===== config.mk =====
export PLATFORM = ihp-sg13g2
export DESIGN_NAME = tx_msg_arbiter
export DESIGN_NICKNAME = d
export VERILOG_FILES = /design/src/rtl/tx_msg_arbiter.sv
export SDC_FILE = /design/constraint.sdc
export NUM_CORES = 1
export LEC_CHECK = 0
export BUFFER_PORTS_ARGS = -buffer_cell sg13g2_buf_2
export CAP_MARGIN = 20
export CORE_ASPECT_RATIO = 1.25
export CORE_MARGIN = 35
export CORE_UTILIZATION = 52
export DETAILED_ROUTE_END_ITERATION = 8
export HOLD_SLACK_MARGIN = 0.05
export PLACE_DENSITY_LB_ADDON = 0.2
export REMOVE_ABC_BUFFERS = 1
export SETUP_SLACK_MARGIN = 0.5
export SLEW_MARGIN = 10
export SYNTH_ARGS = -nofsm -noshare
export SYNTH_HDL_FRONTEND = slang
export SYNTH_SLANG_ARGS = --single-unit

===== constraint.sdc =====
create_clock -name clk -period 1.4 [get_ports clk]
set_input_delay 0.28 -clock clk [delete_from_list [all_inputs] [get_ports clk]]
set_output_delay 0.28 -clock clk [all_outputs]
set_load 0.01 [all_outputs]

===== src/rtl/tx_msg_arbiter.sv =====
// tx_msg_arbiter: round-robin share of the serial byte transmitter between
// NREQ message sources. A granted message is latched, then shifted out one
// byte at a time over the tx_cs/tx_busy handshake, then done pulses.
module tx_msg_arbiter #(
    parameter int NREQ         = 3,
    parameter int MAXLEN       = 16,
    parameter int BUSY_TIMEOUT = 1000
) (
    input  logic                     clk,
    input  logic                     reset,
    input  logic [NREQ-1:0]          req,
    input  logic [5*NREQ-1:0]        msg_len,
    input  logic [8*MAXLEN*NREQ-1:0] msg_data,
    output logic [NREQ-1:0]          gnt,
    output logic [NREQ-1:0]          done,
    output logic                     err,
    output logic [7:0]               tx_tch,
    output logic                     tx_cs,
    input  logic                     tx_busy
);
    localparam int PW = (NREQ > 1) ? $clog2(NREQ) : 1;
    localparam int MW = 8 * MAXLEN;
    localparam int TW = $clog2(BUSY_TIMEOUT + 1);

    typedef enum logic [2:0] {IDLE, SEND, SENDING, SENDED, FINISH} state_t;

    state_t        state, state_nxt;
    logic [PW-1:0] ptr;
    logic [MW-1:0] shbuf;
    logic [4:0]    count;
    logic [TW-1:0] tcnt;
    logic          abort;

    logic          pick_vld;
    logic [PW-1:0] pick_idx;
    logic [MW-1:0] sel_data;
    logic [4:0]    sel_len;
    logic [4:0]    sel_cnt;
    logic          timeout;

    // Round-robin search: first requesting source after ptr, wrapping
    always_comb begin
        int j;
        j        = 0;
        pick_vld = 1'b0;
        pick_idx = '0;
        for (int k = 1; k <= NREQ; k++) begin
            j = int'(ptr) + k;
            if (j >= NREQ) j = j - NREQ;
            for (int i = 0; i < NREQ; i++) begin
                if (!pick_vld && (i == j) && req[i]) begin
                    pick_vld = 1'b1;
                    pick_idx = PW'(i);
                end
            end
        end
    end

    // Select the winning source's message and clamp its length to MAXLEN
    always_comb begin
        sel_data = '0;
        sel_len  = '0;
        for (int i = 0; i < NREQ; i++) begin
            if (pick_idx == PW'(i)) begin
                sel_data = msg_data[i*MW +: MW];
                sel_len  = msg_len[i*5 +: 5];
            end
        end
        sel_cnt = (int'(sel_len) > MAXLEN) ? 5'(MAXLEN) : sel_len;
    end

    // State register
    always_ff @(posedge clk or negedge reset) begin
        if (!reset) state <= IDLE;
        else        state <= state_nxt;
    end

    // Next-state decode; timeout fires on the BUSY_TIMEOUT-th idle SENDING cycle
    always_comb begin
        state_nxt = state;
        timeout   = (tcnt == TW'(BUSY_TIMEOUT - 1));
        unique case (state)
            IDLE:    if (pick_vld) state_nxt = SEND;
            SEND: begin
                if (count == 5'd0)  state_nxt = FINISH;
                else if (!tx_busy)  state_nxt = SENDING;
            end
            SENDING: begin
                if (tx_busy)        state_nxt = SENDED;
                else if (timeout)   state_nxt = FINISH;
            end
            SENDED:  if (!tx_busy) state_nxt = SEND;
            FINISH:  state_nxt = IDLE;
            default: state_nxt = IDLE;
        endcase
    end

    // Grant, message buffer, byte launch and timeout bookkeeping
    always_ff @(posedge clk or negedge reset) begin
        if (!reset) begin
            gnt    <= '0;
            ptr    <= PW'(NREQ - 1);
            shbuf  <= '0;
            count  <= '0;
            tcnt   <= '0;
            abort  <= 1'b0;
            tx_tch <= '0;
            tx_cs  <= 1'b0;
        end else begin
            case (state)
                IDLE: begin
                    if (pick_vld) begin
                        gnt   <= {{(NREQ-1){1'b0}}, 1'b1} << pick_idx;
                        ptr   <= pick_idx;
                        shbuf <= sel_data;
                        count <= sel_cnt;
                    end
                end
                SEND: begin
                    if (count != 5'd0 && !tx_busy) begin
                        tx_tch <= shbuf[7:0];
                        shbuf  <= shbuf >> 8;
                        count  <= count - 5'd1;
                        tx_cs  <= 1'b1;
                        tcnt   <= '0;
                    end
                end
                SENDING: begin
                    if (tx_busy) begin
                        tx_cs <= 1'b0;
                    end else if (timeout) begin
                        tx_cs <= 1'b0;
                        abort <= 1'b1;
                    end else begin
                        tcnt <= tcnt + TW'(1);
                    end
                end
                FINISH: begin
                    gnt   <= '0;
                    abort <= 1'b0;
                end
                default: ;
            endcase
        end
    end

    // Completion pulses are the single FINISH cycle, qualified by the grant
    always_comb begin
        done = (state == FINISH) ? gnt : '0;
        err  = (state == FINISH) && abort;
    end

endmodule


# After elaboration in Yosys (flattened, before gate mapping)
# Cells that the tools add are included.
[totals]
regBits = 161
inputBits = 405
elab_cells = 144
[op_classes]
n_addsub = 8
n_lt_le_gt_ge = 4
eq_ne = 21
shifts = 1
mux = 54
reduce_logical = 47
[op_table]
columns = ["operator", "count"]
rows = [
  ["128-bit two-way mux", 5],
  ["128-bit case mux with 2 select lines", 1],
  ["2-bit by 32-bit equality test with 1-bit output (first input constant)", 3],
  ["3-bit by 32-bit equality test with 1-bit output (first input constant)", 3],
  ["32-bit logical NOT", 3],
  ["32-bit two-way mux", 3],
  ["10-bit two-way mux", 3],
  ["5-bit two-way mux", 6],
  ["3-bit two-way mux", 8],
  ["10-bit case mux with 2 select lines", 1],
  ["1-bit logical AND", 19],
  ["1-bit two-way mux", 15],
  ["2-bit two-way mux", 7],
  ["2-bit != test (second input constant)", 6],
  ["3-bit case mux with 4 select lines", 1],
  ["3-bit by 2-bit subtractor with 4-bit output (second input constant)", 3],
  ["10-bit by 1-bit adder with 10-bit output (second input constant)", 1],
  ["10-bit equality test (second input constant)", 1],
  ["5-bit case mux with 2 select lines", 1],
  ["3-bit by 2-bit >= comparator with 1-bit output (second input constant)", 3],
  ["1-bit logical NOT", 9],
  ["3-bit AND reduction", 3],
  ["4-bit AND reduction", 2],
  ["2-bit nonzero test", 4],
  ["other kinds (18)", 24],
]

# Longest topological paths before layout
[logic_depth]
word_depth = 46
mapped_depth = 10

# Least setup slack after synthesis
# No wires, ideal clock.
[synth_timing]
kind = "reg-to-reg"
start = "register count[0]"
end = "register shbuf[69]"
arrival_time_ps = 1165
required_ps = 1281
setup_slack_ps = 116
path_stages_with_launch = 11
n_path_buf = 5
synth_period_minus_slack_ps = 1284
path_cell_list = "dfrbpq_1 -> or3_1 -> buf_4 -> or3_1 -> buf_4 -> a22oi_1 -> buf_8 -> buf_16 -> buf_16 -> a221oi_1 -> a21o_1"
[synth_between]
elab_chain_cells = 4
[synth_lines]
columns = ["element", "line", "text"]
rows = [
  ["from (decl)", "30", "logic [4:0] count;"],
  ["from (signal assigned)", "116", "count <= sel_cnt;"],
  ["from (signal assigned)", "123", "count <= count - 5'd1;"],
  ["5-bit nonzero test", "120", "if (count != 5'd0 && !tx_busy) begin"],
  ["1-bit logical AND", "120", ""],
  ["2-bit != test (no line)", "-", ""],
  ["3-bit AND reduction (no line)", "-", ""],
  ["to (signal assigned)", "115", "shbuf <= sel_data;"],
  ["to (signal assigned)", "122", "shbuf <= shbuf >> 8;"],
  ["to (decl)", "29", "logic [MW-1:0] shbuf;"],
]
# Every way passes these cells.
# A chain may end at the register's enable or synchronous reset.

# Worst setup path in the final report
[layout_timing]
start = "register ptr[0]"
end = "register count[3]"
[layout_between]
elab_chain_cells = 46
[layout_lines]
columns = ["element", "line", "text"]
rows = [
  ["from (decl)", "28", "logic [PW-1:0] ptr;"],
  ["from (signal assigned)", "102", "ptr <= PW'(NREQ - 1);"],
  ["from (signal assigned)", "114", "ptr <= pick_idx;"],
  ["2-bit by 1-bit adder with 3-bit output", "48", "j = int'(ptr) + k;"],
  ["3-bit by 2-bit subtractor with 4-bit output or 3-bit by 2-bit >= comparator with 1-bit output (tied branches)", "49", "if (j >= NREQ) j = j - NREQ;"],
  ["32-bit two-way mux", "49", ""],
  ["32-bit logical NOT", "51", "if (!pick_vld && (i == j) && req[i]) begin"],
  ["1-bit logical AND", "51", ""],
  ["1-bit two-way mux", "51", ""],
  ["1-bit logical NOT", "51", ""],
  ["1-bit logical AND (2 in series)", "51", ""],
  ["[26 not listed]", "-", ""],
  ["1-bit logical AND (2 in series)", "51", ""],
  ["2-bit two-way mux", "51", ""],
  ["2-bit logical NOT", "64", "if (pick_idx == PW'(i)) begin"],
  ["5-bit two-way mux (3 in series)", "64", ""],
  ["5-bit greater-than comparator", "69", "sel_cnt = (int'(sel_len) > MAXLEN) ? 5'(MAXLEN) : sel_len;"],
  ["5-bit two-way mux", "69", ""],
  ["5-bit two-way mux", "112", "if (pick_vld) begin"],
  ["5-bit case mux with 2 select lines", "110", "case (state)"],
]
# Parallel ways exist; a longest one is shown, timed or not. The select of a mux whose other input is x is not followed.

==> out/metrics.csv <==
metric,value,unit
outcome,"complete, but fails checks",
violations,"max-fanout violations, negative setup slack",
first_pass_iters,5,
path_clk_slew,0.03,ns
postSynthCellCount,1083,
drt_iter0_markers,1142,
postLayoutSetupSlackWorst,-0.131,ns
ant_nets,0,
cp_slowest_stage_delay,0.20,ns
synthTopCellsByArea,"dfrbpq_1, a221oi_1, a21o_1, a22oi_1, a21oi_1",
arrival,1.79,ns
rsz0062_at_grt,yes,
grt_pass1_vias,11400,
ys_ff_latch,161,
cts.htree.levels,5,
routedWlPerCell,36.1,um
crit_buf_inv,7,
peakVddDrop,16200,uV
cp-end-kind,flip-flop,
gp_congestion,0.627,
synthTopCellsByCount,"dfrbpq_1, a22oi_1, a21oi_1",
grt_pass1_wl,85.8,mm
syn_to_final_growth,55.3,%
period_minus_slack,1.53,ns
fin_tns_setup,-2.49,ns
grt_use_total,0.116,
drv_fanout,1,
pwr_density_cell,1020,nW/um^2
fmax,653,MHz
maxSlewViolCount,0,
place_area,23300,sq um
antenna_found_initial,0,
globalRouteOverflowTotal,0,
num_vias,12400,
synthMuxAreaShare,0.0130,
synth_warnings,1,
dieArea,66200,sq um
worstSkewPairLatency,0.38,ns
cts_hold_buf,0,
cp_common_cell,buf_1,
synth_area,18200,sq um
required,1.65,ns
cts_made_buffers,49,
core-area,34100,sq um
drcViolationCount,0,
synth.top_cell.area_share,0.434,
worst-r2r-setup-slack,-0.13,ns
setup_violations,71,
clock-sinks,161,
die_y,279,um
cp_top_family,simple AND/OR/NAND/NOR gates,
placed_cells,1683,
yosysSeqAreaShare,0.434,
cp.depth,13,
drive_gt1_frac,0.396,
antenna_cells,0,
pin_count,421,
synthMostInstantiatedCell,dfrbpq_1,
synth-xor-area-share,0,
maxSlewHeadroom,0.892,
taps,0,
synth-simple-area-share,0.0526,
synth_compound_area_frac,0.358,
r2r-end,count[3]$_DFFE_PN0P_,
dpl.hpwl,48.4,mm
power_leakage,700,nW
crit_path_top_delay_cell,dfrbpq_2,
cp-start-kind,flip-flop,
worstRegToRegCells,13,
synth_comb_area_leader,compound AO/OA/AOI/OAI gates,
final_area,28300,sq um
start_util,0.534,
crit_type,flip-flop to flip-flop,
port-buffer-count,420,
totalWireLength,66.6,mm
skew,0.0124,ns
synth_top_cell_by_area,dfrbpq_1,
cts_tree,done,
hold_class,input port to async pin,
r2r_start,ptr[0]$_DFFE_PN0P_,
final_cells,1844,
root_buffer,buf_8,
rows,54,
nNetsFinal,2250,
syn_area_per_cell,16.8,sq um
synth_ff_type,dfrbpq_1,
crit_chain,"nor2b_2, o21ai_1, buf_1, buf_1, buf_1, buf_1, buf_1, buf_1, buf_1, a221oi_1, nand2_2, nor3_1, nand2b_1",
via_per_inst,6.72,
worst_slew_pin_slew,0.271,ns
synth.distinct_cells,31,
cts_buffer_depth,3,
die_w,237,um
maxCapViolCount,0,
min_period_over_period,1.09,
timing.final.hold_violations,0,
fillers,1166,
grt_max_degree,17,
path_max_fanout,5,
## routing by layer
metal	routed length [um]	global-route usage	vias to the layer above
Metal5	3	0	-
Metal1	-	-	5754
Metal3	27800	0.178	762
Metal2	32900	0.289	5876
Metal4	5980	0.00948	4
## registers in the layout, indices dropped and copies added, names as in the netlist
name    cells
ptr         2
tx_cs       1
shbuf     128
tx_tch      8
abort       1
count       5
state       3
tcnt       10
gnt         3
## cells in the final DEF, fill, tap and decap left out, drive strengths merged, types with 6 or more instances in the layout
cell | netlist | routed
a221oi | 128 | 128
nor2b | 6 | 6
nand2 | 28 | 28
nand2b | 10 | 10
o21ai | 34 | 34
nor2 | 10 | 10
nor3 | 8 | 8
a21o | 131 | 131
dfrbpq | 161 | 161
and2 | 15 | 15
mux2 | 13 | 13
inv | 129 | 130
buf | 116 | 876
a22oi | 135 | 135
a21oi | 134 | 134
## worst register-to-register path: stages (launching register included)
cell      delay [ns]
dfrbpq_2        0.20
nor2b_2         0.06
o21ai_1         0.08
buf_1           0.08
buf_1           0.06
buf_1           0.06
buf_1           0.07
buf_1           0.07
buf_1           0.06
buf_1           0.07
a221oi_1        0.17
nand2_2         0.17
nor3_1          0.15
nand2b_1        0.10
## cell type report
cell class,instances,area (sq um),area share
Multi-Input combinational cell,677,7830,0.277
Clock inverter,1,5.44,0.000193
Inverter,129,706,0.0250
Clock buffer,49,1500,0.0532
Sequential cell,161,7930,0.280
Timing Repair Buffer,827,10300,0.364
## worst max path at each step
stage | slack, ns | from | endpoint
after floorplan | -6.84 | state[0]$_DFFE_PN0P_ | tcnt[6]$_DFFE_PN0P_
after global placement | -0.14 | req[0] | shbuf[48]$_DFFE_PN0P_
after detailed placement | -0.31 | req[0] | shbuf[55]$_DFFE_PN0P_
after CTS | 0.0006 | ptr[0]$_DFFE_PN0P_ | shbuf[52]$_DFFE_PN0P_
after global routing | -0.25 | ptr[0]$_DFFE_PN0P_ | count[3]$_DFFE_PN0P_
final | -0.13 | ptr[0]$_DFFE_PN0P_ | count[3]$_DFFE_PN0P_
## power breakdown
part	total (W)	switching, W	internal, W
Clock	0.00497	0.00158	0.00339
Sequential	0.0101	0.000769	0.00935
Combinational	0.0138	0.00628	0.00752
Total	0.0289	0.00862	0.0203
## through the flow
step / worst slack, ns / hold slack, ns / total power (W) / utilization
2_1_floorplan: -6.84 / 0.270 / 0.0134 / -
3_3_place_gp: -0.138 / 0.284 / 0.0197 / 0.684
3_5_place_dp: -0.313 / 0.297 / 0.0201 / 0.685
4_1_cts: 0.000553 / 0.146 / 0.0270 / 0.784
5_1_grt: -0.253 / 0.135 / 0.0302 / 0.829
6_report: -0.131 / 0.170 / 0.0289 / 0.829
## cells by family (layout without fill, tap and decap cells)
family	after synthesis	count (layout)
AO/OA/AOI/OAI	562	562
flip-flops	161	161
AND/OR/NAND/NOR	102	102
buffers and inverters	245	1006
multiplexers	13	13
## repair_timing
action / 4_1_cts / 5_1_grt
gates resized for setup: 166 / 120
pin swaps: 74 / 111
setup buffers: 79 / 32
setup endpoints to repair: 177 / 177
(Power assumes the default switching activity.)
